File: src/rtl/pipe_stage_reg.sv
// Pipeline stage register: valid/ready handshake, flush, bubble-gated control, saturating stall counter.
// Latency 1 cycle. Default build is a single entry with combinational in_ready; PIPE_STAGE_SKID_EN selects a two-entry skid with registered in_ready.
module pipe_stage_reg #(
   parameter int unsigned       DATA_W   = 64,
   parameter int unsigned       CTRL_W   = 8,
   parameter logic [CTRL_W-1:0] CTRL_RST = {CTRL_W{1'b0}},
   parameter int unsigned       CNT_W    = 16
) (
   input  logic              clk,
   input  logic              rst,
   input  logic              flush,
   input  logic              in_valid,
   output logic              in_ready,
   input  logic [DATA_W-1:0] in_data,
   input  logic [CTRL_W-1:0] in_ctrl,
   output logic              out_valid,
   input  logic              out_ready,
   output logic [DATA_W-1:0] out_data,
   output logic [CTRL_W-1:0] out_ctrl,
   input  logic              cnt_clr,
   output logic [CNT_W-1:0]  stall_cnt
);

   localparam logic [CNT_W-1:0] CNT_MAX = {CNT_W{1'b1}};

   logic in_xfer;
   logic out_xfer;

   assign in_xfer  = in_valid && in_ready;
   assign out_xfer = out_valid && out_ready;

`ifdef PIPE_STAGE_SKID_EN
   typedef enum logic [1:0] {
      ST_EMPTY = 2'd0,
      ST_BUSY  = 2'd1,
      ST_FULL  = 2'd2
   } state_t;

   state_t            state_q, state_d;
   logic              valid_q, valid_d;
   logic              rdy_q, rdy_d;
   logic [DATA_W-1:0] main_data_q, main_data_d;
   logic [CTRL_W-1:0] main_ctrl_q, main_ctrl_d;
   logic [DATA_W-1:0] skid_data_q, skid_data_d;
   logic [CTRL_W-1:0] skid_ctrl_q, skid_ctrl_d;

   // in_ready depends only on registered state and flush, never on out_ready.
   assign in_ready  = !flush && rdy_q;
   assign out_valid = valid_q;
   assign out_data  = main_data_q;
   assign out_ctrl  = main_ctrl_q;

   always_comb begin
      state_d     = state_q;
      main_data_d = main_data_q;
      main_ctrl_d = main_ctrl_q;
      skid_data_d = skid_data_q;
      skid_ctrl_d = skid_ctrl_q;
      if (flush) begin
         state_d = ST_EMPTY;
      end else begin
         case (state_q)
            ST_EMPTY: begin
               if (in_xfer) begin
                  state_d     = ST_BUSY;
                  main_data_d = in_data;
                  main_ctrl_d = in_ctrl;
               end
            end
            ST_BUSY: begin
               if (in_xfer && out_xfer) begin
                  main_data_d = in_data;
                  main_ctrl_d = in_ctrl;
               end else if (in_xfer) begin
                  state_d     = ST_FULL;
                  skid_data_d = in_data;
                  skid_ctrl_d = in_ctrl;
               end else if (out_xfer) begin
                  state_d = ST_EMPTY;
               end
            end
            ST_FULL: begin
               if (out_xfer) begin
                  state_d     = ST_BUSY;
                  main_data_d = skid_data_q;
                  main_ctrl_d = skid_ctrl_q;
               end
            end
            default: state_d = ST_EMPTY;
         endcase
      end
      valid_d = (state_d != ST_EMPTY);
      rdy_d   = (state_d != ST_FULL);
      if (!valid_d) begin
         main_ctrl_d = CTRL_RST;
      end
   end

   always_ff @(posedge clk or posedge rst) begin
      if (rst) begin
         state_q     <= ST_EMPTY;
         valid_q     <= 1'b0;
         rdy_q       <= 1'b1;
         main_data_q <= '0;
         main_ctrl_q <= CTRL_RST;
         skid_data_q <= '0;
         skid_ctrl_q <= CTRL_RST;
      end else begin
         state_q     <= state_d;
         valid_q     <= valid_d;
         rdy_q       <= rdy_d;
         main_data_q <= main_data_d;
         main_ctrl_q <= main_ctrl_d;
         skid_data_q <= skid_data_d;
         skid_ctrl_q <= skid_ctrl_d;
      end
   end
`else
   logic              valid_q, valid_d;
   logic [DATA_W-1:0] data_q, data_d;
   logic [CTRL_W-1:0] ctrl_q, ctrl_d;

   // The slot frees up in the same cycle downstream takes it.
   assign in_ready  = !flush && (!valid_q || out_ready);
   assign out_valid = valid_q;
   assign out_data  = data_q;
   assign out_ctrl  = ctrl_q;

   always_comb begin
      valid_d = valid_q;
      data_d  = data_q;
      ctrl_d  = ctrl_q;
      if (flush) begin
         valid_d = 1'b0;
      end else if (in_xfer) begin
         valid_d = 1'b1;
         data_d  = in_data;
         ctrl_d  = in_ctrl;
      end else if (out_xfer) begin
         valid_d = 1'b0;
      end
      if (!valid_d) begin
         ctrl_d = CTRL_RST;
      end
   end

   always_ff @(posedge clk or posedge rst) begin
      if (rst) begin
         valid_q <= 1'b0;
         data_q  <= '0;
         ctrl_q  <= CTRL_RST;
      end else begin
         valid_q <= valid_d;
         data_q  <= data_d;
         ctrl_q  <= ctrl_d;
      end
   end
`endif

   logic [CNT_W-1:0] cnt_q, cnt_d;

   assign stall_cnt = cnt_q;

   always_comb begin
      cnt_d = cnt_q;
      if (cnt_clr) begin
         cnt_d = '0;
      end else if (out_valid && !out_ready && !flush && (cnt_q != CNT_MAX)) begin
         cnt_d = cnt_q + CNT_W'(1);
      end
   end

   always_ff @(posedge clk or posedge rst) begin
      if (rst) begin
         cnt_q <= '0;
      end else begin
         cnt_q <= cnt_d;
      end
   end

endmodule

File: config.mk
export PLATFORM = asap7
export DESIGN_NAME = pipe_stage_reg
export DESIGN_NICKNAME = d
export VERILOG_FILES = /design/src/rtl/pipe_stage_reg.sv
export SDC_FILE = /design/constraint.sdc
export NUM_CORES = 1
export LEC_CHECK = 0
export BUFFER_PORTS_ARGS = -buffer_cell BUFx4_ASAP7_75t_R
export CORE_ASPECT_RATIO = 0.75
export CORE_UTILIZATION = 45
export CORNER = WC
export CTS_CLUSTER_SIZE = 40
export DETAILED_ROUTE_END_ITERATION = 8
export PLACE_DENSITY_LB_ADDON = 0.1
export SLEW_MARGIN = 20
export SYNTH_ARGS = -nofsm -noshare
export SYNTH_HDL_FRONTEND = slang
export SYNTH_SLANG_ARGS = --single-unit
File: constraint.sdc
# times in ps, capacitances in fF
create_clock -name clk -period 460 [get_ports clk]
set_clock_uncertainty 5 [all_clocks]
set_input_delay 23 -clock clk [delete_from_list [all_inputs] [get_ports clk]]
set_output_delay 23 -clock clk [all_outputs]
set_load 5 [all_outputs]
Word-level counts from Yosys, hierarchy flattened:

Cells that the tools add are included.
Widths: inputs -> output; s select.

* $add $sub $neg: 1
* equal/unequal tests: 3
* mux-type cells: 8
* bitwise operators: 1
* reduce and logical (&&, ||, !) cells: 13

Operator list (count)
* $mux 16: 2
* $mux 8: 3
* $add 16x1->16 const B: 1
* $ne 16x16->1 const B: 1
* $logic_and 1x1->1: 6
* $ne 2x2->1 const B: 2
* $reduce_and 2->1: 2
* $logic_not 1->1: 3
* $mux 1: 3
* $reduce_bool 2->1: 1
* $logic_or 1x1->1: 1
* $not 1->1: 1

* bits in registers: 89
* input port bits: 78
* output and inout bits: 90
* word-level logic and storage cells: 30

Depth between registers and ports, before layout:

Gate-level depths: netlist of run 1.

* depth after elaboration: 8
* gate-level depth with buffers: 6
* depth with buffers taken out: 5

Least setup slack after synthesis of run 1:

No wires, ideal clock.

* path type: register -> register
* start point: reg cnt_q[1], in the netlist stall_cnt[1]
* end point: reg cnt_q[14], in the netlist stall_cnt[14]
* library setup time: 35.0 ps
* data arrival time: 378.7 ps
* data required time: 420.0 ps
* path slack: 41.3 ps
* stages on the path, launching flop included: 6
* path buffers: 0
* clock period less this slack: 418.7 ps
* cell sequence: DFFASRHQNx1 > OR4x1 > OR3x1 > OR3x1 > OAI21x1 > AND3x2

* cells in the longest elaborated chain, start to end: 3
* elaborated cells between the ends (all ways): 6
* classes of those cells: add/sub (1); eq/ne (1); mux (2); reduce/logical (2)

RTL lines
* start, declared: line 160 `logic [CNT_W-1:0] cnt_q, cnt_d;`
* start signal, assigned: line 177 `cnt_q <= cnt_d;`
* $add 16x1->16 or $ne 16x16->1 (tied branches): line 169, 168
* $mux 16 or $logic_and 1x1->1 (tied branches): line 168 `end else if (out_valid && !out_ready && !flush && (cnt_q != CNT_MAX)) begin`
* $mux 16 or $reduce_bool 2->1 (tied branches)

Parallel ways exist; a longest one is shown, timed or not. The select of a mux whose other input is x is not followed.
A chain may end at the register's enable or synchronous reset.

Worst setup path after layout of run 1:

* start point: reg valid_q, in the netlist out_valid
* end point: out in_ready

* cells in the longest elaborated chain, start to end: 3

RTL lines
* start, declared: line 119 `logic valid_q, valid_d;`
* start signal, assigned: line 153 `valid_q <= valid_d;`
* $logic_not 1->1: line 124 `assign in_ready = !flush && (!valid_q || out_ready);`
* $logic_or 1x1->1: line 124
* $logic_and 1x1->1: line 124
* end, declared: line 13 `output logic in_ready,`

No other way between the ends.

==> reports/results.md, run 1 <==
Yosys
* DFFASRHQNx1_ASAP7_75t_R, OA21x2_ASAP7_75t_R, AO21x1_ASAP7_75t_R — top cells by area, synth
* 407 — number of cells produced by synthesis
* 0.146 um^2 — synthesized area per cell
* DFFASRHQNx1_ASAP7_75t_R — most area-hungry cell type in the Yosys netlist
* 22 — Netlist cell types
* 59.2 um^2 — summed instance area of the synthesized netlist
* 57.0% — share of the synthesized area in the top cell type
* 1 — count of synthesis-stage warnings from yosys
* 57.0% — share of the yosys chip area belonging to registers
* 89 — flip-flop and latch count after synthesis

Finish
* 627 — final-layout fill cell count
* BUFx4_ASAP7_75t_R, BUFx2_ASAP7_75t_R, INVx1_ASAP7_75t_R — commonest cells after routing, fill and taps aside
* 60.8% — layout overhead on the synthesized area
* 52.8% — share of cells above drive strength 1
* 897 — total number of nets in the final design
* 0 — diodes inserted
* 95.2 um^2 — final design area excluding fillers
* BUFx4_ASAP7_75t_R — most common cell after layout, fill and taps aside

Worst setup path
* 33 ps — setup slack on the worst flop-to-flop path
* 421 ps — Arr. time, crit path
* output port — endpoint kind of the worst setup timing path
* flop to output port — critical setup path kind
* 65 — maximum fanout along the worst path
* 5 — depth of the worst register-to-register path
* 432 ps — data required time at the worst endpoint
* flop — category of the worst setup path launch point

Timing
* 2230 MHz — achievable clock frequency
* 211 ps — Worst Max-Slew Pin Slew
* 97.7% — final period utilization
* 0 ps — Setup TNS Final
* 0 — Max Transition Viols Final
* 0 — final count of hold timing violations
* 449 ps — Final Critical Period
* 0 — final setup vio count
* 34.1% — Slew headroom
* false — unrepaired setup endpoints after global routing

CTS
* 3 — htree depth
* 94 ps — clock network latency to the later pin of the worst-skew pair
* 9 — number of buffers inserted during clock tree synthesis
* 2 — buffers from clock root to sink, at most
* built — TritonCTS clock tree
* BUFx4_ASAP7_75t_R — cell at the root of the clock tree
* 41 ps — clk slew on worst S/H paths
* 89 — clock sink total

Floorplan
* 11.9 um — Die Span Y
* 168 — I/O pin total
* 182 um^2 — Die Footprint
* 15.2 um — horizontal extent of the die
* 36 — std cell rows
* 46.2% — Initial Util
* 128 um^2 — core region area

Global routing
* 2450 um — first-pass GRT wire length
* 5206 — via count of the first global-routing pass
* 10.5% — GRT Total Usage
* 66 — largest net degree at the start of global routing
* 0 — global route total overflow

Place
* 0.559 — gp weighted congestion
* 1040 um — Final HPWL DP
* 82.0 um^2 — Placement Cell Area
* 167 — total of buffers placed on input and output ports

Drt
* 5.94 — via density per instance
* 5324 — overall via count from detail_route
* 122 — Initial DRC Count
* 1540 um — Total Routed Length
* 0 — count of nets left with antenna violations after detail routing
* 0 — final routed DRC violation total
* 1.71 um — mean routed wirelength per cell
* 4 — drt pass-1 iters

Pwr
* 1.70 mV — worst ir drop on vdd
* 1060 nW — Leak Pwr
* 4970 nW/um^2 — ratio of total power to cell area

Run status
* finished, final reports clean — run status

Min path
* 5 — Cells on Worst Hold Path
* input pin to flop — classification of the worst-slack hold path

Job
* 0 — max_cap viols

[power breakdown]
part	leakage [nW]	internal [mW]	total (mW)	switching, mW
Sequential	217	0.172	0.179	0.00675
Clock	27.3	0.0439	0.104	0.0602
Combinational	813	0.0951	0.191	0.0947
[cell families after synthesis]
group | synth area share [%]
flops | 57.0
compound gates | 24.6
simple gates | 5.91
other cells | 0.0739
buf+inv | 10.5
xor+xnor | 1.97
[per-stage QoR]
step,power (mW),cells,hold WS [ps],setup WS (ps),utilization [%]
2_1_floorplan,0.294,495,10.6,17.9,-
3_3_place_gp,0.354,728,47.0,38.9,64.0
3_5_place_dp,0.355,728,47.8,33.9,64.0
4_1_cts,0.473,893,0.238,1.09,73.9
5_1_grt,0.489,896,1.64,1.56,74.4
6_report,0.474,896,6.61,10.7,74.4
[layer usage]
layer / vias up / wire length (um) / track usage (%)
M1: 2015 / - / -
M2: 2822 / 521 / 22.1
M3: 391 / 704 / 20.8
M4: 96 / 217 / 5.45
M5: 0 / 92 / 3.50
M6: 0 / 0 / 0
M7: - / 0 / 0
[worst max-delay path, stage by stage (launching register included)]
cell,delay (ps)
DFFASRHQNx1_ASAP7_75t_R,105
OA21x2_ASAP7_75t_R,47
BUFx5_ASAP7_75t_R,62
BUFx6f_ASAP7_75t_R,65
[final cells by class]
class                      instances  area (um^2)  share of cell area (%)
sequential                        89         33.7                    35.4
tie                               89         3.89                    4.09
clock inverter                     4        0.321                   0.337
multi-input combinational        193         19.2                    20.2
inverter                         100         4.42                    4.64
timing repair buffer             337         30.2                    31.7
clock buffer                      12         1.34                    1.41
tap                               72         2.10                    2.20
[flip-flops by register name, indices dropped and copies added, names as in the netlist]
register and cells:
out_ctrl 8, out_data 64, out_valid 1, stall_cnt 16
[cells in the mapped netlist]
library cell	n
TIEHIx1_ASAP7_75t_R	1
OA211x2_ASAP7_75t_R	1
OR3x1_ASAP7_75t_R	11
BUFx6f_ASAP7_75t_R	1
AO21x1_ASAP7_75t_R	67
OR4x1_ASAP7_75t_R	2
OR5x1_ASAP7_75t_R	1
NOR2x1_ASAP7_75t_R	4
OAI21x1_ASAP7_75t_R	6
AND3x1_ASAP7_75t_R	6
INVx1_ASAP7_75t_R	100
NOR3x1_ASAP7_75t_R	1
XNOR2x2_ASAP7_75t_R	4
OAI22x1_ASAP7_75t_R	8
AND2x2_ASAP7_75t_R	8
AND4x2_ASAP7_75t_R	1
DFFASRHQNx1_ASAP7_75t_R	89
AND3x2_ASAP7_75t_R	1
OA21x2_ASAP7_75t_R	66
NAND2x1_ASAP7_75t_R	3
BUFx2_ASAP7_75t_R	23
XNOR2x1_ASAP7_75t_R	3
[final timing paths]
kind / end / start
setup / recovery: in_ready / out_valid
hold / removal: out_ctrl[2] / in_ctrl[2]
setup reg to reg: stall_cnt[14] / stall_cnt[11]
hold reg to reg: out_ctrl[4] / out_ctrl[4]
max in group asynchronous: out_data[52] / rst
min in group asynchronous: out_data[45] / rst
[what timing repair did]
item,CTS,global route
hold buffers,149,1
endpoints found under the setup margin,1,1
gates resized for setup,2,3
setup buffers,0,0
hold endpoints to repair,124,8
Power figures use the tool's default switching activity.
==> run 2: changes to the inputs <==
--- a/config.mk
+++ b/config.mk
@@ -11,6 +11,7 @@
 export CORNER = WC
 export CTS_CLUSTER_SIZE = 40
 export DETAILED_ROUTE_END_ITERATION = 8
+export MAX_ROUTING_LAYER = M5
 export PLACE_DENSITY_LB_ADDON = 0.1
 export SLEW_MARGIN = 20
 export SYNTH_ARGS = -nofsm -noshare
==> run 2 against run 1 <==
Effect of this change:
- cell count increased by 0.78%
- sequential cell count unchanged
- worst setup slack improved by 21 ps
- combinational power about the same
- register-to-register slack about the same
- worst hold slack improved by 1.3 ps
- critical path depth increased by 2
- sequential share of layout area decreased by 0.065 points
- maximum frequency increased by 4.8%
- via count decreased by 0.41%
- clock power increased by 11%
==> reports/results.md, run 2 (synthesis results as in run 1) <==
CTS
* built — TritonCTS clock tree
* 0 — post-CTS setup buffer count
* 2 — buffers from clock root to sink, at most
* BUFx4_ASAP7_75t_R — cell at the root of the clock tree
* 89 — clock sink total
* 9 — number of buffers inserted during clock tree synthesis
* 94 ps — clock network latency to the later pin of the worst-skew pair
* 41 ps — clk slew on worst S/H paths
* 3 — htree depth

Worst setup path
* 491 ps — Arr. time, crit path
* flop — category of the worst setup path launch point
* stall_cnt[11] — Crit Reg-Reg Startpoint
* flop to flop — critical setup path kind
* 0 — crit path buf inv count
* 5 — depth of the worst register-to-register path
* DFFASRHQNx1_ASAP7_75t_R — critical-path cell with the highest stage delay
* 522 ps — data required time at the worst endpoint
* stall_cnt[13] — R2R Path End
* 111 ps — delay of the slowest cell on the worst path
* simple AND/OR/NAND/NOR gates — CP top delay family
* 7 — maximum fanout along the worst path
* flop — endpoint kind of the worst setup timing path
* 31 ps — setup slack on the worst flop-to-flop path
* OR5x1 -> NOR2x1 -> OR3x1 -> XNOR2x1 -> AND2x2 — ordered list of cells on the worst path
* stall_cnt[11] — CP startpoint

Timing
* 0 — final count of hold timing violations
* 429 ps — Final Critical Period
* 0 — Max Transition Viols Final
* false — unrepaired setup endpoints after global routing
* 0 — final setup vio count
* 0 ps — Setup TNS Final
* 33.6% — Slew headroom
* 93.2% — final period utilization
* 213 ps — Worst Max-Slew Pin Slew
* 2330 MHz — achievable clock frequency

Floorplan
* 15.2 um — horizontal extent of the die
* 46.2% — Initial Util
* 11.9 um — Die Span Y
* 128 um^2 — core region area
* 168 — I/O pin total
* 36 — std cell rows
* 182 um^2 — Die Footprint

Pwr
* 1050 nW — Leak Pwr
* 5090 nW/um^2 — ratio of total power to cell area
* 2.00 mV — worst ir drop on vdd

Global routing
* 2420 um — first-pass GRT wire length
* 13.5% — GRT Total Usage
* 55 — largest net degree at the start of global routing
* 5181 — via count of the first global-routing pass
* 0 — global route total overflow

Job
* 0 — max_cap viols

Finish
* 74.5% — final core utilization
* 903 — Cell Count, Final, Fillers Out
* 19.2 um^2 — area of combinational cells with multiple inputs
* BUFx4_ASAP7_75t_R, BUFx2_ASAP7_75t_R, INVx1_ASAP7_75t_R — commonest cells after routing, fill and taps aside
* 0 — diodes inserted
* 904 — total number of nets in the final design
* 64 — number of flip-flops in the largest register
* 635 — final-layout fill cell count
* 61.1% — layout overhead on the synthesized area
* 33.7 um^2 — area occupied by registers
* BUFx4_ASAP7_75t_R — most common cell after layout, fill and taps aside
* 53.2% — share of cells above drive strength 1

Drt
* 1.68 um — mean routed wirelength per cell
* 4 — drt pass-1 iters
* 0 — count of nets left with antenna violations after detail routing
* 5.87 — via density per instance
* 5302 — overall via count from detail_route
* 0 — final routed DRC violation total
* 1520 um — Total Routed Length
* 122 — Initial DRC Count

Place
* 727 — placed instance count
* 1030 um — Final HPWL DP
* 167 — total of buffers placed on input and output ports
* 0.628 — gp weighted congestion

Min path
* input pin to flop — classification of the worst-slack hold path
* in_ctrl[7] — hold path startpoint
* 5 — Cells on Worst Hold Path
* out_ctrl[7] — end point of the most critical hold path

Run status
* finished, final reports clean — run status

-- run 2: worst max-delay path by stage --
stage               depth (start not counted)             to  slack, ps
floorplan                                   1    out_ctrl[0]         18
global placement                            5  stall_cnt[14]         36
detailed placement                          5  stall_cnt[14]         33
CTS                                         3       in_ready         14
global route                                5  stall_cnt[14]         22
finish                                      5  stall_cnt[13]         31
-- run 2: per-layer routing --
layer  track usage, %  routed length [um]  vias to the layer above
M1                  -                   -                     2028
M2               22.0                 524                     2825
M3               20.2                 697                      355
M4               5.53                 208                       94
M5               3.38                  90                        0
M6                  -                   0                        0
M7                  -                   0                        -
-- run 2: power by group --
group          leakage (nW)  switching (mW)  internal [mW]  total (mW)
Combinational           804          0.0949         0.0963       0.192
Sequential              217         0.00684          0.172       0.179
Clock                  33.4          0.0634         0.0518       0.115
-- run 2: area by class of cell --
type | count | area share (%)
sequential | 89 | 35.4
timing repair buffer | 344 | 31.6
multi-input combinational | 193 | 20.2
inverter | 100 | 4.63
tie | 89 | 4.08
tap | 72 | 2.20
clock buffer | 12 | 1.57
clock inverter | 4 | 0.413
-- run 2: repair_timing --
item                                    4_1_cts  5_1_grt
endpoints found under the setup margin        0        1
endpoints found under the hold margin       124       54
gates resized for setup                       0        1
hold buffers                                150       10
-- run 2: worst min-delay path: stages --
cell	delay, ps
BUFx2_ASAP7_75t_R	23
BUFx4_ASAP7_75t_R	37
BUFx2_ASAP7_75t_R	28
INVx1_ASAP7_75t_R	12
OAI22x1_ASAP7_75t_R	12
-- run 2: per-stage QoR --
| stage | cell area (um^2) | total power [mW] | hold WS (ps) | setup slack [ps] |
|---|---|---|---|---|
| finish | 95.4 | 0.486 | 7.90 | 31.4 |
| global route | 95.4 | 0.501 | 0.0954 | 21.7 |
| CTS | 94.7 | 0.486 | -37.4 | 13.8 |
| detailed placement | 81.8 | 0.354 | 47.9 | 33.4 |
| global placement | 81.8 | 0.353 | 47.5 | 36.4 |
| floorplan | 63.1 | 0.294 | 10.6 | 17.9 |
